The PDK used here is ASAP7 with modified .lib files: the timing, capacitance and power values were changed, while the .lef, .gds and wire RC files are unchanged. All results below are for the modified .lib, and differ from what the original PDK gives.

**src/rtl/u_bam8_dot_accumulator_if.sv**
```systemverilog
// Product-in / result-out bus of the dot-product accumulator.
// The master side feeds products and drains results; the slave side is the accumulator.
interface u_bam8_dot_accumulator_if #(
    parameter int PROD_W = 16,
    parameter int ACC_W  = 24,
    parameter int LEN_W  = 8
);
    logic [LEN_W-1:0]  cfg_len;
    logic              in_valid;
    logic              in_ready;
    logic [PROD_W-1:0] in_prod;
    logic              out_valid;
    logic              out_ready;
    logic [ACC_W-1:0]  out_sum;
    logic              out_sat;
    logic              busy;

    modport master (
        output cfg_len, in_valid, in_prod, out_ready,
        input  in_ready, out_valid, out_sum, out_sat, busy
    );

    modport slave (
        input  cfg_len, in_valid, in_prod, out_ready,
        output in_ready, out_valid, out_sum, out_sat, busy
    );
endinterface

```
**src/rtl/u_bam8_dot_accumulator.sv**
```systemverilog
// Saturating dot-product accumulator for the approximate 8-bit multiplier outputs.
// Sums cfg_len products (0 means 2^LEN_W) exactly, clamping at all ones, and
// presents each result on a held valid/ready port.
module u_bam8_dot_accumulator #(
    parameter int PROD_W = 16,
    parameter int ACC_W  = 24,
    parameter int LEN_W  = 8
) (
    input  logic                     clk_i,
    input  logic                     rst_i,
    u_bam8_dot_accumulator_if.slave  bus
);
    typedef enum logic {IDLE, ACC} state_t;

    state_t           state_q, state_d;
    logic [ACC_W-1:0] acc_q, acc_d;
    logic             sat_q, sat_d;
    logic [LEN_W:0]   cnt_q, cnt_d;
    logic             out_valid_q, out_valid_d;
    logic [ACC_W-1:0] out_sum_q, out_sum_d;
    logic             out_sat_q, out_sat_d;

    logic             in_ready;
    logic             accept;
    logic             final_beat;
    logic [LEN_W:0]   len_full;
    logic [ACC_W:0]   sum;

    // Input only stalls while an undrained result is held; no path from in_valid/in_prod.
    assign in_ready = !rst_i && !(out_valid_q && !bus.out_ready);
    assign accept   = bus.in_valid && in_ready;

    assign bus.in_ready  = in_ready;
    assign bus.out_valid = out_valid_q;
    assign bus.out_sum   = out_sum_q;
    assign bus.out_sat   = out_sat_q;
    assign bus.busy      = (state_q == ACC);

    // Next-state: first beat loads acc/cnt, later beats add with clamp, final beat publishes.
    always_comb begin
        state_d     = state_q;
        acc_d       = acc_q;
        sat_d       = sat_q;
        cnt_d       = cnt_q;
        out_valid_d = out_valid_q;
        out_sum_d   = out_sum_q;
        out_sat_d   = out_sat_q;
        final_beat  = 1'b0;
        len_full    = (bus.cfg_len == '0) ? {1'b1, {LEN_W{1'b0}}} : {1'b0, bus.cfg_len};
        sum         = {1'b0, acc_q} + (ACC_W+1)'(bus.in_prod);

        if (accept) begin
            if (state_q == IDLE) begin
                acc_d      = ACC_W'(bus.in_prod);
                sat_d      = 1'b0;
                cnt_d      = len_full - (LEN_W+1)'(1);
                final_beat = (cnt_d == '0);
            end else begin
                // Adding zero to a clamped acc yields no carry, so sat must be sticky.
                if (sum[ACC_W]) begin
                    acc_d = '1;
                    sat_d = 1'b1;
                end else begin
                    acc_d = sum[ACC_W-1:0];
                end
                cnt_d      = cnt_q - (LEN_W+1)'(1);
                final_beat = (cnt_q == (LEN_W+1)'(1));
            end
            state_d = final_beat ? IDLE : ACC;
        end

        if (out_valid_q && bus.out_ready)
            out_valid_d = 1'b0;
        if (final_beat) begin
            out_valid_d = 1'b1;
            out_sum_d   = acc_d;
            out_sat_d   = sat_d;
        end
    end

    // State register; reset discards any partial vector and pending result.
    always_ff @(posedge clk_i) begin
        if (rst_i) begin
            state_q     <= IDLE;
            acc_q       <= '0;
            sat_q       <= 1'b0;
            cnt_q       <= '0;
            out_valid_q <= 1'b0;
            out_sum_q   <= '0;
            out_sat_q   <= 1'b0;
        end else begin
            state_q     <= state_d;
            acc_q       <= acc_d;
            sat_q       <= sat_d;
            cnt_q       <= cnt_d;
            out_valid_q <= out_valid_d;
            out_sum_q   <= out_sum_d;
            out_sat_q   <= out_sat_d;
        end
    end
endmodule

```
**src/flat_wrapper.sv**
```systemverilog
// flat-port wrapper written by rule: the top's interface ports become plain ports
module u_bam8_dot_accumulator_flat 
#(
    parameter int PROD_W = 16,
    parameter int ACC_W  = 24,
    parameter int LEN_W  = 8
)
  (clk_i, rst_i, bus_cfg_len, bus_in_valid, bus_in_prod, bus_out_ready, bus_in_ready, bus_out_valid, bus_out_sum, bus_out_sat, bus_busy);
  u_bam8_dot_accumulator_if #(.PROD_W(PROD_W), .ACC_W(ACC_W), .LEN_W(LEN_W)) bus_i ();
  input  logic clk_i;
  input  logic rst_i;
  input wire logic [$bits(bus_i.cfg_len)-1:0] bus_cfg_len;
  input wire logic [$bits(bus_i.in_valid)-1:0] bus_in_valid;
  input wire logic [$bits(bus_i.in_prod)-1:0] bus_in_prod;
  input wire logic [$bits(bus_i.out_ready)-1:0] bus_out_ready;
  output wire logic [$bits(bus_i.in_ready)-1:0] bus_in_ready;
  output wire logic [$bits(bus_i.out_valid)-1:0] bus_out_valid;
  output wire logic [$bits(bus_i.out_sum)-1:0] bus_out_sum;
  output wire logic [$bits(bus_i.out_sat)-1:0] bus_out_sat;
  output wire logic [$bits(bus_i.busy)-1:0] bus_busy;
  assign bus_i.cfg_len = bus_cfg_len;
  assign bus_i.in_valid = bus_in_valid;
  assign bus_i.in_prod = bus_in_prod;
  assign bus_i.out_ready = bus_out_ready;
  assign bus_in_ready = bus_i.in_ready;
  assign bus_out_valid = bus_i.out_valid;
  assign bus_out_sum = bus_i.out_sum;
  assign bus_out_sat = bus_i.out_sat;
  assign bus_busy = bus_i.busy;
  u_bam8_dot_accumulator #(.PROD_W(PROD_W), .ACC_W(ACC_W), .LEN_W(LEN_W)) u_core (.clk_i(clk_i), .rst_i(rst_i), .bus(bus_i));
endmodule
```
**config.mk**
```make
export PLATFORM = asap7
export DESIGN_NAME = u_bam8_dot_accumulator_flat
export DESIGN_NICKNAME = d
export VERILOG_FILES = /design/src/rtl/u_bam8_dot_accumulator_if.sv /design/src/rtl/u_bam8_dot_accumulator.sv /design/src/flat_wrapper.sv
export SDC_FILE = /design/constraint.sdc
export NUM_CORES = 1
export LEC_CHECK = 0
export BC_NLDM_LIB_FILES = /design/modified/asap7sc7p5t_AO_RVT_FF_nldm_211120.lib /design/modified/asap7sc7p5t_INVBUF_RVT_FF_nldm_220122.lib /design/modified/asap7sc7p5t_OA_RVT_FF_nldm_211120.lib /design/modified/asap7sc7p5t_SIMPLE_RVT_FF_nldm_211120.lib /design/modified/asap7sc7p5t_SEQ_RVT_FF_nldm_220123.lib
export BUFFER_PORTS_ARGS = -buffer_cell BUFx2_ASAP7_75t_R
export CORE_ASPECT_RATIO = 0.75
export CORE_MARGIN = 1
export CORE_UTILIZATION = 45
export CORNER = BC
export CTS_BUF_LIST = BUFx16f_ASAP7_75t_R
export DETAILED_ROUTE_END_ITERATION = 8
export GPL_TIMING_DRIVEN = 0
export HOLD_SLACK_MARGIN = 12.0
export PLACE_DENSITY = 0.71
export SLEW_MARGIN = 40
export SYNTH_ARGS = -nofsm -noshare
export SYNTH_HDL_FRONTEND = slang
export SYNTH_SLANG_ARGS = --single-unit
```
**constraint.sdc**
```tcl
# times in ps, capacitances in fF
create_clock -name clk_i -period 210 [get_ports clk_i]
set_input_delay 21 -clock clk_i [delete_from_list [all_inputs] [get_ports clk_i]]
set_output_delay 21 -clock clk_i [all_outputs]
set_load 1 [all_outputs]
```
**asap7_excerpts/config.mk**
```make
# From asap7/config.mk (excerpt)
# A value set with ?= is a default, which the design's own settings replace.
export DONT_USE_CELLS          = *x1p*_ASAP7* *xp*_ASAP7*
export DONT_USE_CELLS          += SDF* ICG*
export IO_PLACER_H             ?= M4
export IO_PLACER_V             ?= M5
export PLACE_DENSITY ?= 0.60
export MIN_ROUTING_LAYER       ?= M2
export MIN_CLK_ROUTING_LAYER   ?= M4
export MAX_ROUTING_LAYER       ?= M7
```
**asap7_excerpts/tech.lef**
```lef
# From asap7/lef/asap7_tech_1x_201209.lef (excerpt)
LAYER M2
  TYPE ROUTING ;
  DIRECTION HORIZONTAL ;
  WIDTH 0.018 ;
  PITCH 0.045 0.036 ;
END M2
LAYER M3
  TYPE ROUTING ;
  DIRECTION VERTICAL ;
  PITCH 0.036 ;
  WIDTH 0.018 ;
END M3
LAYER M4
  TYPE ROUTING ;
  DIRECTION HORIZONTAL ;
  PITCH 0.048 ;
  WIDTH 0.024 ;
END M4
LAYER M5
  TYPE ROUTING ;
  DIRECTION VERTICAL ;
  PITCH 0.048 ;
  WIDTH 0.024 ;
END M5
LAYER M6
  TYPE ROUTING ;
  DIRECTION HORIZONTAL ;
  PITCH 0.064 ;
  WIDTH 0.032 ;
END M6
LAYER M7
  TYPE ROUTING ;
  DIRECTION VERTICAL ;
  PITCH 0.064 ;
  WIDTH 0.032 ;
  TYPE ROUTING ;
  DIRECTION VERTICAL ;
END M7
# From asap7/lef/asap7sc7p5t_28_R_1x_220121a.lef (excerpt)
SITE asap7sc7p5t
  CLASS CORE ;
  SIZE 0.054 BY 0.270 ;
END asap7sc7p5t
```
**asap7_excerpts/setRC.tcl**
```tcl
# From asap7/setRC.tcl (excerpt)
# kohm/um and fF/um, for estimates until the routed wires are extracted.
set_layer_rc -layer M2 -resistance 4.62311E-02 -capacitance 1.84542E-01
set_layer_rc -layer M3 -resistance 3.63251E-02 -capacitance 1.53955E-01
set_layer_rc -layer M4 -resistance 2.03083E-02 -capacitance 1.89434E-01
set_layer_rc -layer M5 -resistance 1.93005E-02 -capacitance 1.71593E-01
set_layer_rc -layer M6 -resistance 1.18619E-02 -capacitance 1.76146E-01
set_layer_rc -layer M7 -resistance 1.25311E-02 -capacitance 1.47030E-01
set_wire_rc -signal -resistance 3.23151E-02 -capacitance 1.73323E-01
set_wire_rc -clock -resistance 5.13971E-02 -capacitance 1.44549E-01
```
**asap7_excerpts/modified/cells.lib**
```liberty
/* Modified .lib (not the original ASAP7 values) */
/* Excerpt of the modified library that the flow read. It holds, for a selection of cell families,
   the type with the most instances after synthesis (run 1). It also covers part of the worst setup
   path after layout (run 1). Some of that path's arcs have their delay table, with only the index
   points near the path's slews and loads. Of an arc's conditions, only those that set its delay on
   the path are kept. Further tables are examples, with their first few index points only. All files
   have the units and conditions of the first. Everything else is left out. */
/* /design/modified/asap7sc7p5t_AO_RVT_FF_nldm_211120.lib (modified) */
library (asap7sc7p5t_AO_RVT_FF_nldm_211120) {
  delay_model : table_lookup;
  capacitive_load_unit (1,ff);
  leakage_power_unit : "1pW";
  time_unit : "1ps";
  voltage_unit : "1V";
  input_threshold_pct_fall : 50;
  input_threshold_pct_rise : 50;
  nom_voltage : 0.77;
  output_threshold_pct_fall : 50;
  output_threshold_pct_rise : 50;
  slew_lower_threshold_pct_fall : 10;
  slew_lower_threshold_pct_rise : 10;
  slew_upper_threshold_pct_fall : 90;
  slew_upper_threshold_pct_rise : 90;
  lu_table_template (delay_template_7x7_x1) {
    variable_1 : input_net_transition;
    variable_2 : total_output_net_capacitance;
  }
  cell (AO21x1_ASAP7_75t_R) {
    area : 0.08748;
    leakage_power () {
      value : 80.3748;
    }
    pin (Y) {
      direction : output;
      function : "(A1 * A2) + (B)";
      timing () {
        related_pin : "A2";
        timing_sense : positive_unate;
        timing_type : combinational;
        cell_rise (delay_template_7x7_x1) {
          index_1 ("5, 10, 20");
          index_2 ("0.72, 1.44");
          values ( \
            "7.92992, 9.38298", \
            "8.81472, 10.2658", \
            "10.2037, 11.6903" \
          );
        }
      }
    }
    pin (A1) {
      direction : input;
      capacitance : 0.440206;
      rise_capacitance : 0.440206;
      fall_capacitance : 0.434234;
    }
    pin (A2) {
      direction : input;
      capacitance : 0.450263;
      rise_capacitance : 0.450263;
      fall_capacitance : 0.450141;
    }
    pin (B) {
      direction : input;
      capacitance : 0.450469;
      rise_capacitance : 0.445041;
      fall_capacitance : 0.450469;
    }
  }
}
/* /design/modified/asap7sc7p5t_INVBUF_RVT_FF_nldm_220122.lib (modified) */
library (asap7sc7p5t_INVBUF_RVT_FF_nldm_211120) {
  lu_table_template (delay_template_7x7_x1) {
    variable_1 : input_net_transition;
    variable_2 : total_output_net_capacitance;
  }
  power_lut_template (power_template_7x7_x1) {
    variable_1 : input_transition_time;
    variable_2 : total_output_net_capacitance;
  }
  cell (BUFx2_ASAP7_75t_R) {
    area : 0.0729;
    leakage_power () {
      value : 106.984;
    }
    pin (Y) {
      direction : output;
      function : "A";
    }
    pin (A) {
      direction : input;
      capacitance : 0.432782;
      rise_capacitance : 0.432782;
      fall_capacitance : 0.43253;
    }
  }
  cell (BUFx6f_ASAP7_75t_R) {
    area : 0.1458;
    pin (Y) {
      direction : output;
      function : "A";
      timing () {
        related_pin : "A";
        timing_sense : positive_unate;
        timing_type : combinational;
        cell_fall (delay_template_7x7_x1) {
          index_1 ("5, 10");
          index_2 ("2.88, 5.76");
          values ( \
            "11.8953, 13.5589", \
            "13.6324, 15.2838" \
          );
        }
      }
    }
    pin (A) {
      direction : input;
      capacitance : 0.99987;
      rise_capacitance : 0.99987;
      fall_capacitance : 0.997215;
    }
  }
  cell (INVx1_ASAP7_75t_R) {
    area : 0.04374;
    leakage_power () {
      value : 34.247;
    }
    pin (Y) {
      direction : output;
      function : "!A";
      timing () {
        related_pin : "A";
        timing_sense : negative_unate;
        timing_type : combinational;
        cell_rise (delay_template_7x7_x1) {
          index_1 ("5, 10, 20");
          index_2 ("0.72, 1.44");
          values ( \
            "3.14032, 4.33438", \
            "4.03397, 5.35117", \
            "5.29867, 7.04831" \
          );
        }
      }
      internal_power () {
        related_pin : "A";
        rise_power (power_template_7x7_x1) {
          index_1 ("5, 10, 20");
          index_2 ("0.72, 1.44, 2.88");
          values ( \
            "0.120208, 0.123803, 0.126753", \
            "0.115739, 0.117903, 0.120093", \
            "0.1173, 0.118146, 0.118851" \
          );
        }
      }
    }
    pin (A) {
      direction : input;
      capacitance : 0.519624;
      rise_capacitance : 0.519595;
      fall_capacitance : 0.519624;
    }
  }
}
/* /design/modified/asap7sc7p5t_OA_RVT_FF_nldm_211120.lib (modified) */
library (asap7sc7p5t_OA_RVT_FF_nldm_211120) {
  lu_table_template (delay_template_7x7_x1) {
    variable_1 : input_net_transition;
    variable_2 : total_output_net_capacitance;
  }
  cell (OA21x2_ASAP7_75t_R) {
    area : 0.10206;
    leakage_power () {
      value : 151.543;
    }
    pin (Y) {
      direction : output;
      function : "(A1 * B) + (A2 * B)";
    }
    pin (A1) {
      direction : input;
      capacitance : 0.494686;
      rise_capacitance : 0.488096;
      fall_capacitance : 0.494686;
    }
    pin (A2) {
      direction : input;
      capacitance : 0.518792;
      rise_capacitance : 0.518792;
      fall_capacitance : 0.518737;
    }
    pin (B) {
      direction : input;
      capacitance : 0.509057;
      rise_capacitance : 0.509057;
      fall_capacitance : 0.503402;
    }
  }
  cell (OA221x2_ASAP7_75t_R) {
    area : 0.23328;
    pin (Y) {
      direction : output;
      function : "(A1 * B1 * C) + (A1 * B2 * C) + (A2 * B1 * C) + (A2 * B2 * C)";
      timing () {
        related_pin : "A1";
        timing_sense : positive_unate;
        timing_type : combinational;
        when : "(!A2 * B1 * B2 * C)";
        cell_fall (delay_template_7x7_x1) {
          index_1 ("5, 10");
          index_2 ("1.44, 2.88");
          values ( \
            "21.3941, 23.6752", \
            "22.2262, 24.4981" \
          );
        }
      }
    }
    pin (A1) {
      direction : input;
      capacitance : 0.769436;
      rise_capacitance : 0.769436;
      fall_capacitance : 0.763075;
    }
    pin (A2) {
      direction : input;
      capacitance : 0.820008;
      rise_capacitance : 0.820008;
      fall_capacitance : 0.807;
    }
    pin (B1) {
      direction : input;
      capacitance : 0.75418;
      rise_capacitance : 0.75418;
      fall_capacitance : 0.748602;
    }
    pin (B2) {
      direction : input;
      capacitance : 0.807184;
      rise_capacitance : 0.807184;
      fall_capacitance : 0.79533;
    }
    pin (C) {
      direction : input;
      capacitance : 0.788479;
      rise_capacitance : 0.787183;
      fall_capacitance : 0.788479;
    }
  }
}
/* /design/modified/asap7sc7p5t_SIMPLE_RVT_FF_nldm_211120.lib (modified) */
library (asap7sc7p5t_SIMPLE_RVT_FF_nldm_250407) {
  lu_table_template (delay_template_7x7) {
    variable_1 : input_net_transition;
    variable_2 : total_output_net_capacitance;
  }
  power_lut_template (power_template_7x7) {
    variable_1 : input_transition_time;
    variable_2 : total_output_net_capacitance;
  }
  cell (AND2x2_ASAP7_75t_R) {
    area : 0.08748;
    cell_leakage_power : 87.7339;
    leakage_power () {
      value : 87.7339;
    }
    pin (Y) {
      direction : output;
      function : "(A * B)";
    }
    pin (A) {
      direction : input;
      capacitance : 0.537251;
      rise_capacitance : 0.537251;
      fall_capacitance : 0.526524;
    }
    pin (B) {
      direction : input;
      capacitance : 0.54816;
      rise_capacitance : 0.547332;
      fall_capacitance : 0.54816;
    }
  }
  cell (AND3x1_ASAP7_75t_R) {
    area : 0.08748;
    pin (Y) {
      direction : output;
      function : "(A * B * C)";
      timing () {
        related_pin : "C";
        timing_sense : positive_unate;
        timing_type : combinational;
        cell_fall (delay_template_7x7) {
          index_1 ("5, 10");
          index_2 ("1.44, 2.88, 5.76");
          values ( \
            "7.0888, 8.96002, 12.5463", \
            "7.97846, 9.8536, 13.4411" \
          );
        }
      }
    }
    pin (A) {
      direction : input;
      capacitance : 0.620656;
      rise_capacitance : 0.619801;
      fall_capacitance : 0.620656;
    }
    pin (B) {
      direction : input;
      capacitance : 0.581825;
      rise_capacitance : 0.581825;
      fall_capacitance : 0.571212;
    }
    pin (C) {
      direction : input;
      capacitance : 0.613146;
      rise_capacitance : 0.613146;
      fall_capacitance : 0.601804;
    }
  }
  cell (MAJx2_ASAP7_75t_R) {
    area : 0.13122;
    cell_leakage_power : 211.813;
    leakage_power () {
      value : 211.813;
    }
    pin (Y) {
      direction : output;
      function : "(A * B) + (A * C) + (B * C)";
      timing () {
        related_pin : "A";
        timing_sense : positive_unate;
        timing_type : combinational;
        cell_rise (delay_template_7x7) {
          index_1 ("5, 10");
          index_2 ("1.44, 2.88");
          values ( \
            "12.057, 13.9224", \
            "13.1049, 14.9674" \
          );
        }
      }
    }
    pin (A) {
      direction : input;
      capacitance : 0.488466;
      rise_capacitance : 0.488466;
      fall_capacitance : 0.488239;
    }
    pin (B) {
      direction : input;
      capacitance : 0.925518;
      rise_capacitance : 0.917341;
      fall_capacitance : 0.925518;
    }
    pin (C) {
      direction : input;
      capacitance : 0.797024;
      rise_capacitance : 0.795137;
      fall_capacitance : 0.797024;
    }
  }
  cell (NAND2x1_ASAP7_75t_R) {
    area : 0.08748;
    cell_leakage_power : 61.3392;
    leakage_power () {
      value : 61.3392;
    }
    pin (Y) {
      direction : output;
      function : "(!A) + (!B)";
      timing () {
        related_pin : "A";
        timing_sense : negative_unate;
        timing_type : combinational;
        cell_rise (delay_template_7x7) {
          index_1 ("5, 10, 20");
          index_2 ("0.72, 1.44, 2.88");
          values ( \
            "4.65296, 5.85432, 8.18958", \
            "5.63639, 6.84492, 9.19608", \
            "7.37658, 8.81454, 11.2584" \
          );
        }
      }
    }
    pin (A) {
      direction : input;
      capacitance : 1.00345;
      rise_capacitance : 1.00345;
      fall_capacitance : 0.972138;
    }
    pin (B) {
      direction : input;
      capacitance : 1.00491;
      rise_capacitance : 1.00341;
      fall_capacitance : 1.00491;
    }
  }
  cell (NOR2x1_ASAP7_75t_R) {
    area : 0.08748;
    cell_leakage_power : 40.3682;
    leakage_power () {
      value : 40.3682;
    }
    pin (Y) {
      direction : output;
      function : "(!A * !B)";
      timing () {
        related_pin : "A";
        timing_sense : negative_unate;
        timing_type : combinational;
        cell_rise (delay_template_7x7) {
          index_1 ("5, 10, 20");
          index_2 ("0.72, 1.44, 2.88");
          values ( \
            "5.14832, 6.5817, 9.3852", \
            "6.07307, 7.5522, 10.3697", \
            "7.26445, 9.02797, 12.1587" \
          );
        }
      }
    }
    pin (A) {
      direction : input;
      capacitance : 1.13302;
      rise_capacitance : 1.09486;
      fall_capacitance : 1.13302;
    }
    pin (B) {
      direction : input;
      capacitance : 1.14836;
      rise_capacitance : 1.14836;
      fall_capacitance : 1.14632;
    }
  }
  cell (OR2x2_ASAP7_75t_R) {
    area : 0.08748;
    pin (Y) {
      direction : output;
      function : "(A) + (B)";
      timing () {
        related_pin : "B";
        timing_sense : positive_unate;
        timing_type : combinational;
        cell_fall (delay_template_7x7) {
          index_1 ("5, 10");
          index_2 ("1.44, 2.88");
          values ( \
            "16.0628, 18.4856", \
            "17.5385, 19.9656" \
          );
        }
      }
    }
    pin (A) {
      direction : input;
      capacitance : 0.43633;
      rise_capacitance : 0.426748;
      fall_capacitance : 0.43633;
    }
    pin (B) {
      direction : input;
      capacitance : 0.434752;
      rise_capacitance : 0.434752;
      fall_capacitance : 0.434318;
    }
  }
  cell (OR3x1_ASAP7_75t_R) {
    area : 0.08748;
    cell_leakage_power : 71.3506;
    leakage_power () {
      value : 71.3506;
    }
    pin (Y) {
      direction : output;
      function : "(A) + (B) + (C)";
    }
    pin (A) {
      direction : input;
      capacitance : 0.496808;
      rise_capacitance : 0.496808;
      fall_capacitance : 0.495875;
    }
    pin (B) {
      direction : input;
      capacitance : 0.466022;
      rise_capacitance : 0.45711;
      fall_capacitance : 0.466022;
    }
    pin (C) {
      direction : input;
      capacitance : 0.491164;
      rise_capacitance : 0.481204;
      fall_capacitance : 0.491164;
    }
  }
  cell (XNOR2x2_ASAP7_75t_R) {
    area : 0.16038;
    cell_leakage_power : 211.48;
    leakage_power () {
      value : 211.48;
    }
    pin (Y) {
      direction : output;
      function : "(A * B) + (!A * !B)";
      timing () {
        related_pin : "B";
        timing_sense : non_unate;
        timing_type : combinational;
        cell_rise (delay_template_7x7) {
          index_1 ("5, 10");
          index_2 ("1.44, 2.88");
          values ( \
            "19.4692, 21.6514", \
            "20.8781, 23.0535" \
          );
        }
      }
      internal_power () {
        related_pin : "B";
        rise_power (power_template_7x7) {
          index_1 ("5, 10, 20");
          index_2 ("1.44, 2.88, 5.76");
          values ( \
            "1.33251, 1.35354, 1.37139", \
            "1.31978, 1.33955, 1.35849", \
            "1.31206, 1.33223, 1.35134" \
          );
        }
      }
    }
    pin (A) {
      direction : input;
      capacitance : 0.898259;
      rise_capacitance : 0.892939;
      fall_capacitance : 0.898259;
    }
    pin (B) {
      direction : input;
      capacitance : 0.841902;
      rise_capacitance : 0.841902;
      fall_capacitance : 0.76212;
    }
  }
}
/* /design/modified/asap7sc7p5t_SEQ_RVT_FF_nldm_220123.lib (modified) */
library (asap7sc7p5t_SEQ_RVT_FF_nldm_220123) {
  lu_table_template (delay_template_7x7) {
    variable_1 : input_net_transition;
    variable_2 : total_output_net_capacitance;
  }
  power_lut_template (passive_power_template_7x1) {
    variable_1 : input_transition_time;
  }
  cell (DFFHQNx1_ASAP7_75t_R) {
    area : 0.2916;
    leakage_power () {
      value : 153.712;
    }
    pin (QN) {
      direction : output;
      function : "IQN";
      timing () {
        related_pin : "CLK";
        timing_sense : non_unate;
        timing_type : rising_edge;
        cell_rise (delay_template_7x7) {
          index_1 ("5, 10, 20");
          index_2 ("2.88, 5.76");
          values ( \
            "35.3023, 42.8691", \
            "36.5799, 44.1637", \
            "38.7367, 46.3047" \
          );
        }
      }
    }
    pin (CLK) {
      direction : input;
      capacitance : 0.51157;
      rise_capacitance : 0.5071;
      fall_capacitance : 0.51157;
      internal_power () {
        when : "(!D * !QN)";
        fall_power (passive_power_template_7x1) {
          index_1 ("5, 10, 20");
          values ( \
            "0.970818, 0.962981, 0.956007" \
          );
        }
      }
    }
    pin (D) {
      direction : input;
      capacitance : 0.608923;
      rise_capacitance : 0.608923;
      fall_capacitance : 0.606871;
    }
    ff (IQN,IQNN) {
      clocked_on : "CLK";
      next_state : "!D";
    }
  }
}
```
The following results are with the modified .lib, not the original.
Word level (Yosys, flattened, before mapping)
Cells that the tools add are included.
Word-level totals
  flip-flop bits (word level): 61
Operators by class
  add/subtract/negate cells: 3
  eq/ne operators: 1
  multiplexer cells: 14
  reduce and logical (&&, ||, !) cells: 10
Operators with widths (count)
  $mux W24: 3
  $add A24 B16 Y25: 1
  $mux W9: 2
  $sub A9 B1 Y9 const B: 2
  $eq A9 B1 Y1 const B: 1
  $logic_not A9 Y1: 1
  $mux W1: 9
  $logic_not A8 Y1: 1
  $logic_and A1 B1 Y1: 4
  $logic_not A1 Y1: 3
  $reduce_bool A2 Y1: 1

Longest topological paths before layout
Gate-level depths: netlist (run 1).
  word-level depth: 8
  gate-level depth with buffers: 16

Worst setup path after synthesis (run 1)
OpenSTA, ideal clock, no wires.
  kind: reg-to-reg
  start: register u_core.acc_q[0]
  end: register u_core.out_sum_q[6] (netlist: u_core.bus.out_sum[6])
  arrival: 217.5 ps
  setup slack: -19.7 ps
  stages on the path, launching flop included: 17
  path buffers: 2
  period minus slack after synthesis: 229.7 ps
  path through: DFFHQNx1 INVx1 AND2x2 INVx1 FAx1 OR2x2 AO221x1 AO31x2 AO32x1 AND5x1 AO21x1 BUFx4f BUFx4f OA21x2 NOR2x1 OR3x1 OAI22x1
Between the ends
  cells in the longest elaborated chain, start to end: 4
RTL lines
  start: declaration: line u_bam8_dot_accumulator.sv:16  | logic [ACC_W-1:0] acc_q, acc_d;
  start signal: assignment: line u_bam8_dot_accumulator.sv:85  | acc_q <= '0;
  start signal: assignment: line u_bam8_dot_accumulator.sv:93  | acc_q <= acc_d;
  $add A24 B16 Y25: line u_bam8_dot_accumulator.sv:50  | sum = {1'b0, acc_q} + (ACC_W+1)'(bus.in_prod);
  $mux W24: line u_bam8_dot_accumulator.sv:60  | if (sum[ACC_W]) begin
  $mux W24: line u_bam8_dot_accumulator.sv:53  | if (state_q == IDLE) begin
  $mux W24: line u_bam8_dot_accumulator.sv:52  | if (accept) begin
  end signal: assignment: line u_bam8_dot_accumulator.sv:97  | out_sum_q <= out_sum_d;
  end: declaration: line u_bam8_dot_accumulator.sv:20  | logic [ACC_W-1:0] out_sum_q, out_sum_d;
Every way passes these cells.
A chain may end at the register's enable or synchronous reset.

Final worst setup path (run 1)
  start: register u_core.acc_q[5]
  end: register u_core.out_sum_q[17] (netlist: u_core.bus.out_sum[17])
Same word-level chain as after synthesis.

Cells and area after synthesis (run 1), for the excerpt's cell types
Instances and area
  INVx1: count 80, area 3.499 sq um
  DFFHQNx1: count 61, area 17.788 sq um
  AND2x2: count 39, area 3.412 sq um
  BUFx2: count 38, area 2.770 sq um
  AO21x1: count 37, area 3.237 sq um
  NAND2x1: count 29, area 2.537 sq um
  OA21x2: count 28, area 2.858 sq um
  NOR2x1: count 27, area 2.362 sq um
  OR3x1: count 26, area 2.274 sq um
  XNOR2x2: count 22, area 3.528 sq um
  AND3x1: count 22, area 1.925 sq um
  OR2x2: count 8, area 0.700 sq um
  MAJx2: count 3, area 0.394 sq um
  BUFx6f: count 2, area 0.292 sq um
  OA221x2: count 1, area 0.233 sq um
  types not in the excerpt (26): count 144, area 18.356 sq um
  all cells: count 567, area 66.164 sq um

Cell delays on the worst setup path of the routed design (run 1)
Loads are pin plus wire capacitance. Wire resistance can move a delay away from a plain table lookup.
Launch
  kind: reg-to-reg
  clock arrival at the launching flip-flop: 36.0 ps
Arcs
  DFFHQNx1: timing arc CLK to QN, edges rise to rise, input wire delay 0.0 ps, slew at the input 8.9 ps, load 3.23 fF, cell delay 37.1 ps, output arrival 73.1 ps
  XNOR2x2: timing arc B to Y, edges rise to fall, input wire delay 0.2 ps, slew at the input 23.5 ps, load 0.65 fF, cell delay 25.6 ps, output arrival 99.0 ps
  AND2x2: timing arc B to Y, edges fall to fall, input wire delay 0.1 ps, slew at the input 6.3 ps, load 1.39 fF, cell delay 7.5 ps, output arrival 106.6 ps
  AND3x1: timing arc C to Y, edges fall to fall, input wire delay 0.1 ps, slew at the input 3.8 ps, load 1.55 fF, cell delay 6.9 ps, output arrival 113.6 ps
  OR2x2: timing arc B to Y, edges fall to fall, input wire delay 0.2 ps, slew at the input 5.5 ps, load 0.74 fF, cell delay 15.0 ps, output arrival 128.9 ps
  AO221x1: timing arc A1 to Y, edges fall to fall, input wire delay 0.1 ps, slew at the input 6.1 ps, load 2.58 fF, cell delay 16.8 ps, output arrival 145.8 ps
  OA211x2: timing arc A1 to Y, edges fall to fall, input wire delay 0.4 ps, slew at the input 11.9 ps, load 1.81 fF, cell delay 19.8 ps, output arrival 166.0 ps
  BUFx6f: timing arc A to Y, edges fall to fall, input wire delay 0.3 ps, slew at the input 10.0 ps, load 2.62 fF, cell delay 13.3 ps, output arrival 179.6 ps
  BUFx6f: timing arc A to Y, edges fall to fall, input wire delay 0.6 ps, slew at the input 6.1 ps, load 0.90 fF, cell delay 11.1 ps, output arrival 191.3 ps
  OA221x2: timing arc A1 to Y, edges fall to fall, input wire delay 0.1 ps, slew at the input 4.2 ps, load 1.01 fF, cell delay 20.6 ps, output arrival 212.0 ps
  XNOR2x2: timing arc B to Y, edges fall to rise, input wire delay 0.1 ps, slew at the input 7.1 ps, load 0.82 fF, cell delay 19.1 ps, output arrival 231.2 ps
  OA21x2: timing arc A2 to Y, edges rise to rise, input wire delay 0.1 ps, slew at the input 6.7 ps, load 1.16 fF, cell delay 12.3 ps, output arrival 243.5 ps
  AO21x1: timing arc A2 to Y, edges rise to rise, input wire delay 0.1 ps, slew at the input 6.5 ps, load 0.74 fF, cell delay 8.2 ps, output arrival 251.9 ps
End of the path
  arrival: 251.9 ps
  data required time: 237.6 ps
  setup slack: -14.4 ps

The following results are with the modified .lib, not the original.
==> results of run 1 <==
-- report_power, final --
| part | switching, W | leakage [nW] | internal, W | total (W) |
|---|---|---|---|---|
| Clock | 0.000224 | 4.21 | 0.000315 | 0.000539 |
| Combinational | 0.000143 | 48.6 | 0.000144 | 0.000287 |
| Sequential | 0.0000163 | 10.2 | 0.000617 | 0.000633 |
-- stage by stage --
step | hold slack, ps | setup slack (ps) | instances
global route | 12.0 | -16.1 | 747
CTS | 12.6 | -12.2 | 739
finish | 13.5 | -14.4 | 747
detailed placement | 27.3 | -32.3 | 693
floorplan | 23.9 | -13.3 | 567
global placement | 27.2 | -32.0 | 693
-- final timing paths --
| path | start | to | slack [ps] |
|---|---|---|---|
| max | u_core.acc_q[5]$_SDFF_PP0_ | u_core.bus.out_sum[17]$_SDFFE_PP0P_ | -14 |
| min | bus_cfg_len[7] | u_core.cnt_q[7]$_SDFFE_PP0P_ | 13 |
| max reg2reg | u_core.acc_q[5]$_SDFF_PP0_ | u_core.bus.out_sum[17]$_SDFFE_PP0P_ | -14 |
| min reg2reg | u_core.bus.out_sum[4]$_SDFFE_PP0P_ | u_core.bus.out_sum[4]$_SDFFE_PP0P_ | 28 |
-- cell type report --
| class | count | area [sq um] |
|---|---|---|
| sequential | 61 | 17.8 |
| buffer | 30 | 2.48 |
| clock inverter | 7 | 1.36 |
| inverter | 81 | 3.59 |
| clock buffer | 9 | 2.89 |
| timing repair buffer | 101 | 8.44 |
| fill | 743 | 62.6 |
| tap | 76 | 2.22 |
| multi-input combinational | 382 | 41.6 |
-- timing repair --
item,CTS,global route
pin swaps,20,31
hold buffers,12,1
setup buffers,23,15
resized for setup,6,9
endpoints found under the hold margin,14,1
endpoints found under the setup margin,31,32
-- cell families (layout without fill, tap and decap cells) --
kind of cell	Yosys count	after routing
AND/OR/NAND/NOR	188	188
AO/OA/AOI/OAI	161	161
buffers and inverters	124	228
flip-flops	61	61
XOR/XNOR	29	29
adder cells (fa/ha/maj)	4	4
-- flip-flops by register name (all words and copies together), names as in the netlist --
name	cells
u_core.bus.out_sum	24
u_core.bus.out_sat	1
u_core.acc_q	24
u_core.bus.out_valid	1
u_core.cnt_q	9
u_core.bus.busy	1
u_core.sat_q	1
-- worst reg2reg max path, stage delays in order (launching register included) --
cell and delay, ps:
DFFHQNx1 37, XNOR2x2 26, AND2x2 8, AND3x1 7
OR2x2 15, AO221x1 17, OA211x2 20, BUFx6f 14
BUFx6f 12, OA221x2 21, XNOR2x2 19, OA21x2 12
AO21x1 8
-- cell usage in the layout (no fill, tap or decap), types with 17 or more instances in the layout --
master and n:
AND3x1 22, XNOR2x2 22, INVx1 78, AO21x1 35, BUFx3 31, AND2x2 38, DFFHQNx1 61, BUFx2 89
OR3x1 26, OA21x2 28, NAND2x1 29, NOR2x1 26, OAI21x1 17
-- metal layers --
metal,vias to the layer above,share of wire,GRT usage
M1,2167,-,-
M2,3081,0.39,0.240
M3,464,0.44,0.192
M4,67,0.13,0.0386
M5,4,0.032,0.0280
M6,0,0.00059,0
M7,-,0,0
==> flow_summary.json, run 1 <==
{
  "drt-pass1-iter-count": 4,
  "grt_max_degree": 13,
  "slowest_delay_ps": 37,
  "holdCritPathClass": "primary input to flip-flop",
  "syn_area_per_cell_sq_um": 0.117,
  "port_buffers": 50,
  "fin_crit_ps": 224,
  "worst-path-max-fanout": 4,
  "synth-seq-cells": 61,
  "ys_top_cells_by_count": "INVx1, DFFHQNx1, AND2x2, BUFx2, AO21x1",
  "wl_m3_um": 753,
  "first_global_vias": 5073,
  "postLayoutCoreUtil": 0.562,
  "critPathCaptureType": "flip-flop",
  "timing.critical_path.arrival_ps": 252,
  "cellPowerDensity_nw_per_um2": 18200,
  "dp_hpwl_mm": 1.25,
  "yosys-top-cells-area": "DFFHQNx1, XNOR2x2, INVx1",
  "outcome": "complete, but fails checks",
  "max_freq_ghz": 4.46,
  "synth_nets": 596,
  "stdcell_area_sq_um": 80.3,
  "synth-compound-area-share": 0.287,
  "cp_data_required_time_ps": 238,
  "yosysUniqueCellTypes": 41,
  "worst-setup-path-type": "flip-flop to flip-flop",
  "diodes": 0,
  "ys_warn_count": 1,
  "grt-ovfl-total": 0,
  "cp_slowest_cell": "DFFHQNx1",
  "worst-path-buf-inv": 2,
  "syn-cell-area_sq_um": 66.2,
  "cts-root-buf": "BUFx16f",
  "coreArea_sq_um": 143,
  "finalMaxSlewViolations": 0,
  "die_area_sq_um": 200,
  "cts_buffers": 9,
  "grt_pass1_wl_mm": 2.55,
  "ant_nets": 0,
  "vias": 5783,
  "cp-start-kind": "flip-flop",
  "cts_buffer_depth": 2,
  "holdPathStages": 4,
  "power.total_w": 0.00146,
  "hold_viol": 0,
  "worst_pin_slew_ps": 45.5,
  "synth_comb_area_leader": "compound AO/OA/AOI/OAI gates",
  "finalSetupViolCount": 15,
  "ir_drop_uv": 5600,
  "io_pins": 56,
  "relSlewSlack": 0.858,
  "min_period_over_period": 1.07,
  "start_util": 0.463,
  "cp.depth": 12,
  "area_growth_syn_to_layout_pct": 21.4,
  "dieHeight_um": 12.5,
  "std_cell_rows": 38,
  "globalplace.congestion": 0.594,
  "synth_xor_area_frac": 0.0705,
  "m4_length_um": 220,
  "wl_m2_um": 672,
  "drive_above_1_share": 0.423,
  "cp_cell_sequence": "XNOR2x2 > AND2x2 > AND3x1 > OR2x2 > AO221x1 > OA211x2 > BUFx6f > BUFx6f > OA221x2 > XNOR2x2 > OA21x2 > AO21x1",
  "synthAdderAreaFrac": 0.00903,
  "placed_area_sq_um": 72.3,
  "clock-sinks": 61,
  "die_w_um": 16.0,
  "grt_use_total": 0.102,
  "rsz0062_at_grt": "true",
  "routedWlPerCell_um": 2.28,
  "violations": "negative setup slack",
  "totalWireLength_mm": 1.70,
  "setup-tns-final_ps": -114,
  "ys.flop_type": "DFFHQNx1",
  "async_reset_ff_frac": 0,
  "syn_inst": 567,
  "htree_levels": 3,
  "leakage_nw": 63.0,
  "synth-simple-area-share": 0.260,
  "yosysTopAreaCell": "DFFHQNx1",
  "path_clk_slew_ps": 9,
  "r2r_cells": 12,
  "layout.nets": 695,
  "synth-seq-area-share": 0.269,
  "skew_ps": 2.80,
  "cp_top_family": "compound AO/OA/AOI/OAI gates",
  "yosysMostFrequentCell": "INVx1",
  "cts_tree": "done",
  "synth_top_cell_area_share": 0.269,
  "insertion_delay_ps": 36,
  "maxCapViolations": 0,
  "drt-vias-per-instance": 7.74,
  "post-route-drc-count": 0,
  "drt_iter0_drc": 158,
  "worst_slack_ps": -14.4
}
No activity file was read; power rests on OpenSTA's default activity.
==> run 2: changes to the inputs <==
--- a/config.mk
+++ b/config.mk
@@ -11,7 +11,6 @@
 export CORE_MARGIN = 1
 export CORE_UTILIZATION = 45
 export CORNER = BC
-export CTS_BUF_LIST = BUFx16f_ASAP7_75t_R
 export DETAILED_ROUTE_END_ITERATION = 8
 export GPL_TIMING_DRIVEN = 0
 export HOLD_SLACK_MARGIN = 12.0
The following results are with the modified .lib, not the original.
==> run 2 against run 1 <==
  * The flow still finishes with violations (negative setup slack)
  * Die area unchanged
  * Register-to-register slack better by 2 ps
  * Design area increased by 0.38%
  * Clock skew down 0.29 ps
  * Setup slack better by 1.6 ps
==> flow_summary.json, run 2 (same netlist as run 1, synthesis figures left out) <==
{
  "outcome": "complete, but fails checks",
  "violations": "negative setup slack",
  "worst-path-max-fanout": 4,
  "die_w_um": 16.0,
  "stdcell_area_sq_um": 80.6,
  "drt-vias-per-instance": 7.56,
  "dieHeight_um": 12.5,
  "area_growth_syn_to_layout_pct": 21.9,
  "seq_power_share": 0.516,
  "ir_drop_uv": 3850,
  "drt-pass1-iter-count": 4,
  "rsz0062_at_grt": "true",
  "htree_levels": 3,
  "diodes": 0,
  "cts_buffers": 9,
  "layout.nets": 727,
  "p_int_w": 0.000859,
  "totalWireLength_mm": 1.73,
  "post-route-drc-count": 0,
  "swShare": 0.290,
  "postLayoutCoreUtil": 0.564,
  "grt_max_degree": 13,
  "start_util": 0.463,
  "worst_slack_ps": -12.8,
  "cts-root-buf": "BUFx4",
  "vias": 5892,
  "min_period_over_period": 1.06,
  "std_cell_rows": 38,
  "clkPwrFrac": 0.238,
  "power.total_w": 0.00121,
  "combinationalPowerShare": 0.246,
  "leakage_nw": 61.7,
  "fin_hold_ws_ps": 13.7,
  "wl_m2_um": 661,
  "cellPowerDensity_nw_per_um2": 15000,
  "port_buffers": 50,
  "clock-sinks": 61,
  "cp_data_required_time_ps": 251,
  "placed_area_sq_um": 72.3,
  "hold_viol": 0,
  "ant_nets": 0,
  "die_area_sq_um": 200,
  "cp-start-kind": "flip-flop",
  "skew_ps": 2.51,
  "worst-setup-path-type": "flip-flop to flip-flop",
  "wl_m3_um": 773,
  "m4_length_um": 238,
  "cts_tree": "done",
  "layout_common_cells": "BUFx2, INVx1, DFFHQNx1",
  "finalSetupViolCount": 19,
  "final_common_cell": "BUFx2",
  "relSlewSlack": 0.858,
  "insertion_delay_ps": 47,
  "n_fill_cell": 759,
  "io_pins": 56,
  "worst_pin_slew_ps": 45.6,
  "routedWlPerCell_um": 2.22,
  "critPathCaptureType": "flip-flop",
  "place_ws_ps": -32.3,
  "grt_pass1_wl_mm": 2.63,
  "fin_crit_ps": 223,
  "drt_iter0_drc": 209,
  "finalMaxSlewViolations": 0,
  "cts_buffer_depth": 2,
  "timing.critical_path.arrival_ps": 264,
  "dp_hpwl_mm": 1.25,
  "max_freq_ghz": 4.49,
  "maxCapViolations": 0,
  "first_global_vias": 5282,
  "holdCritPathClass": "primary input to flip-flop",
  "grt-ovfl-total": 0,
  "drive_above_1_share": 0.450,
  "coreArea_sq_um": 143,
  "globalplace.congestion": 0.594,
  "p_switching_w": 0.000351,
  "grt_use_total": 0.105,
  "path_clk_slew_ps": 18
}
==> run 2: final timing paths <==
kind	start	endpoint	slack (ps)	cells past startpoint
setup reg to reg	u_core.acc_q[5]$_SDFF_PP0_	u_core.bus.out_sum[17]$_SDFFE_PP0P_	-13	12
hold / removal	bus_in_prod[0]	u_core.bus.out_sum[0]$_SDFFE_PP0P_	14	5
setup / recovery	u_core.acc_q[5]$_SDFF_PP0_	u_core.bus.out_sum[17]$_SDFFE_PP0P_	-13	12
hold reg to reg	u_core.bus.out_sum[3]$_SDFFE_PP0P_	u_core.bus.out_sum[3]$_SDFFE_PP0P_	28	1
==> run 2: what timing repair did <==
item                       in CTS  in global routing
cloned                          0                  0
setup buffers                  28                  8
hold buffers                   45                  1
resized for setup              13                  6
setup endpoints to repair      33                 33
hold endpoints to repair       38                  1
pin swaps                      28                 24
==> run 2: through the flow <==
stage	std cells	TNS, ps
floorplan	567	-72.2
global placement	693	-368
detailed placement	693	-403
CTS	776	-82.8
global route	779	-250
finish	779	-109
==> run 2: area by class of cell <==
| class | instances | area (sq um) | area share |
|---|---|---|---|
| multi-input cells | 382 | 41.6 | 0.516 |
| flip-flops and latches | 61 | 17.8 | 0.221 |
| repair buffers | 132 | 10.6 | 0.131 |
| inverters | 81 | 3.59 | 0.0445 |
| plain buffers | 31 | 2.61 | 0.0324 |
| well taps | 76 | 2.22 | 0.0275 |
| clock inverters | 7 | 1.36 | 0.0168 |
| clock buffers | 9 | 0.919 | 0.0114 |
==> run 2: power by group through the flow <==
stage,clock network [W],registers [W],logic [W]
2_1_floorplan,0,0.000645,0.000219
3_3_place_gp,0,0.000646,0.000262
3_5_place_dp,0,0.000647,0.000264
4_1_cts,0.000290,0.000625,0.000287
5_1_grt,0.000305,0.000626,0.000308
6_report,0.000288,0.000625,0.000297
==> run 2: metal layers <==
metal | GRT usage | up-vias | part of all wire
M7 | 0 | - | 0
M6 | 0 | 0 | 0
M5 | 0.0292 | 2 | 0.032
M4 | 0.0396 | 71 | 0.14
M3 | 0.200 | 480 | 0.45
M2 | 0.242 | 3107 | 0.38
M1 | - | 2232 | -
==> run 2: worst max-delay path, stage by stage (launching register included) <==
cell	delay, ps
DFFHQNx1	39
INVx2	5
OA211x2	21
AO21x2	13
OR2x2	16
AO221x1	17
OA211x2	20
BUFx6f	13
BUFx6f	11
OA221x2	21
XNOR2x2	19
OA21x2	12
AO21x1	8
==> run 3: changes to the inputs <==
--- a/config.mk
+++ b/config.mk
@@ -5,6 +5,7 @@
 export SDC_FILE = /design/constraint.sdc
 export NUM_CORES = 1
 export LEC_CHECK = 0
+export ABC_AREA = 1
 export BC_NLDM_LIB_FILES = /design/modified/asap7sc7p5t_AO_RVT_FF_nldm_211120.lib /design/modified/asap7sc7p5t_INVBUF_RVT_FF_nldm_220122.lib /design/modified/asap7sc7p5t_OA_RVT_FF_nldm_211120.lib /design/modified/asap7sc7p5t_SIMPLE_RVT_FF_nldm_211120.lib /design/modified/asap7sc7p5t_SEQ_RVT_FF_nldm_220123.lib
 export BUFFER_PORTS_ARGS = -buffer_cell BUFx2_ASAP7_75t_R
 export CORE_ASPECT_RATIO = 0.75
The following results are with the modified .lib, not the original.
==> run 3 against run 2 <==
  * Power is 1.4% lower
  * The run now ends clean
  * Design area is 5.0% higher
  * Maximum frequency is 40% higher
  * Non-clock buffer count is 47 lower
  * Core utilization is 3.0 points lower
  * Synthesized area is 11% higher
  * Combinational power hardly changed
==> flow_summary.json, run 3 <==
{
  "outcome": "finished, final reports clean",
  "yosysUniqueCellTypes": 38,
  "m4_length_um": 154,
  "grt_max_degree": 12,
  "setup-tns-final_ps": 0,
  "fin_crit_ps": 160,
  "grt_pass1_wl_mm": 2.58,
  "first_global_vias": 5484,
  "die_area_sq_um": 219,
  "skew_ps": 2.92,
  "std_cell_rows": 40,
  "start_util": 0.464,
  "coreArea_sq_um": 159,
  "leakage_nw": 57.6,
  "cts_resized": 0,
  "cts-root-buf": "BUFx4",
  "combinationalPowerShare": 0.248,
  "cp_data_required_time_ps": 255,
  "post-route-drc-count": 0,
  "power.total_w": 0.00119,
  "insertion_delay_ps": 46,
  "cts_setup_buffers": 0,
  "ys_warn_count": 1,
  "multi_input_area_sq_um": 46.5,
  "cts_tree": "done",
  "n_fill_cell": 865,
  "rsz0062_at_grt": "false",
  "seq_power_share": 0.527,
  "drt-pass1-iter-count": 6,
  "worst-path-max-fanout": 8,
  "grt_use_total": 0.0917,
  "swShare": 0.302,
  "finalSetupViolCount": 0,
  "routedWlPerCell_um": 1.84,
  "clock-sinks": 61,
  "yosysTopAreaCell": "DFFHQNx1",
  "io_pins": 56,
  "dp_hpwl_mm": 1.29,
  "area_growth_syn_to_layout_pct": 15.1,
  "p_int_w": 0.000833,
  "syn_area_per_cell_sq_um": 0.109,
  "ys.flop_type": "DFFHQNx1",
  "htree_levels": 3,
  "synth-seq-area-share": 0.242,
  "dieHeight_um": 13.1,
  "min_period_over_period": 0.760,
  "globalplace.congestion": 0.583,
  "holdPathStages": 7,
  "placed_area_sq_um": 79.9,
  "cp-start-kind": "flip-flop",
  "wl_m2_um": 672,
  "syn_inst": 675,
  "port_buffers": 55,
  "stdcell_area_sq_um": 84.7,
  "cts_buffers": 9,
  "final_common_cell": "INVx1",
  "worst_slack_ps": 50.4,
  "postCtsHoldBufs": 39,
  "holdCritPathClass": "primary input to flip-flop",
  "drive_above_1_share": 0.257,
  "ir_drop_uv": 6350,
  "ant_nets": 0,
  "syn-cell-area_sq_um": 73.6,
  "yosysMostFrequentCell": "INVx1",
  "finalMaxSlewViolations": 0,
  "critPathCaptureType": "flip-flop",
  "grt-ovfl-total": 0,
  "ys_top_cells_by_count": "INVx1, AOI21x1, NAND2x1, DFFHQNx1, NOR2x1",
  "clkPwrFrac": 0.225,
  "synth_nets": 704,
  "totalWireLength_mm": 1.59,
  "synth_top_cell_area_share": 0.242,
  "relSlewSlack": 0.830,
  "wl_m3_um": 737,
  "vias": 5742,
  "yosys-top-cells-area": "DFFHQNx1, AOI21x1, NAND2x1",
  "maxCapViolations": 0,
  "drt-vias-per-instance": 6.64,
  "path_clk_slew_ps": 18,
  "place_ws_ps": 57.5,
  "p_switching_w": 0.000361,
  "cellPowerDensity_nw_per_um2": 14100,
  "worst_pin_slew_ps": 54.4,
  "layout.nets": 809,
  "worst-setup-path-type": "flip-flop to flip-flop",
  "max_freq_ghz": 6.27,
  "cts_buffer_depth": 2,
  "drt_iter0_drc": 92,
  "timing.critical_path.arrival_ps": 204,
  "synth-seq-cells": 61,
  "async_reset_ff_frac": 0,
  "area.sequential_sq_um": 17.8,
  "r2r_cells": 13,
  "postLayoutCoreUtil": 0.534,
  "die_w_um": 16.8,
  "hold_viol": 0,
  "layout_common_cells": "INVx1, AOI21x1, BUFx2",
  "diodes": 0
}
[run 3: per-stage QoR]
stage	instances	hold slack, ps
5_1_grt	865	12.1
2_1_floorplan	675	28.3
3_5_place_dp	810	30.3
6_report	865	12.4
4_1_cts	865	12.3
3_3_place_gp	810	30.2
[run 3: layout make-up]
type                            instances  area share
Clock buffer                            9      0.0108
Timing Repair Buffer                   94      0.0809
Buffer                                 22      0.0303
Multi-Input combinational cell        440       0.549
Clock inverter                          7      0.0119
Sequential cell                        61       0.210
Tap cell                               80      0.0276
Inverter                              152      0.0797
[run 3: worst paths after layout]
check	to	startpoint	slack [ps]
setup reg to reg	u_core.bus.out_sum[1]$_SDFFE_PP0P_	u_core.acc_q[5]$_SDFF_PP0_	50
hold reg to reg	u_core.sat_q$_SDFF_PP0_	u_core.sat_q$_SDFF_PP0_	30
hold / removal	u_core.acc_q[8]$_SDFF_PP0_	bus_in_prod[8]	12
setup / recovery	u_core.bus.out_sum[1]$_SDFFE_PP0P_	u_core.acc_q[5]$_SDFF_PP0_	50
[run 3: power by group through the flow]
stage               Sequential [W]  Clock, W  Combinational, W
global route              0.000630  0.000285          0.000311
global placement          0.000650         0          0.000278
finish                    0.000629  0.000269          0.000296
detailed placement        0.000650         0          0.000281
CTS                       0.000629  0.000273          0.000295
floorplan                 0.000648         0          0.000237
[run 3: logic make-up (layout without fill, tap and decap cells)]
| kind of cell | count (synthesis) | after routing | share of synthesized area |
|---|---|---|---|
| AOI/OAI and AO/OA | 206 | 206 | 0.320 |
| and+or+nand+nor | 220 | 220 | 0.280 |
| buffers and inverters | 174 | 284 | 0.127 |
| xor gates and xnor gates | 13 | 13 | 0.0289 |
| adders and majority gates | 1 | 1 | 0.00278 |
| DFF | 61 | 61 | 0.242 |
[run 3: layer usage]
| layer | vias to the layer above | global-route usage | part of all wire |
|---|---|---|---|
| M1 | 2339 | - | - |
| M7 | - | 0 | 0 |
| M2 | 3075 | 0.225 | 0.42 |
| M6 | 0 | 0 | 0 |
| M5 | 0 | 0.0113 | 0.014 |
| M4 | 33 | 0.0263 | 0.097 |
| M3 | 295 | 0.182 | 0.46 |
[run 3: worst max-delay path: stages, from the launching register on]
cell and delay, ps:
DFFHQNx1 41, INVx2 7, NAND2x1 7, NAND2x1 10, NOR2x1 11, AND2x2 9
NAND2x1 8, NAND2x1 6, NAND2x1 9, AND3x2 17, INVx2 6, OAI21x1 6
BUFx2 15, AOI21x1 4
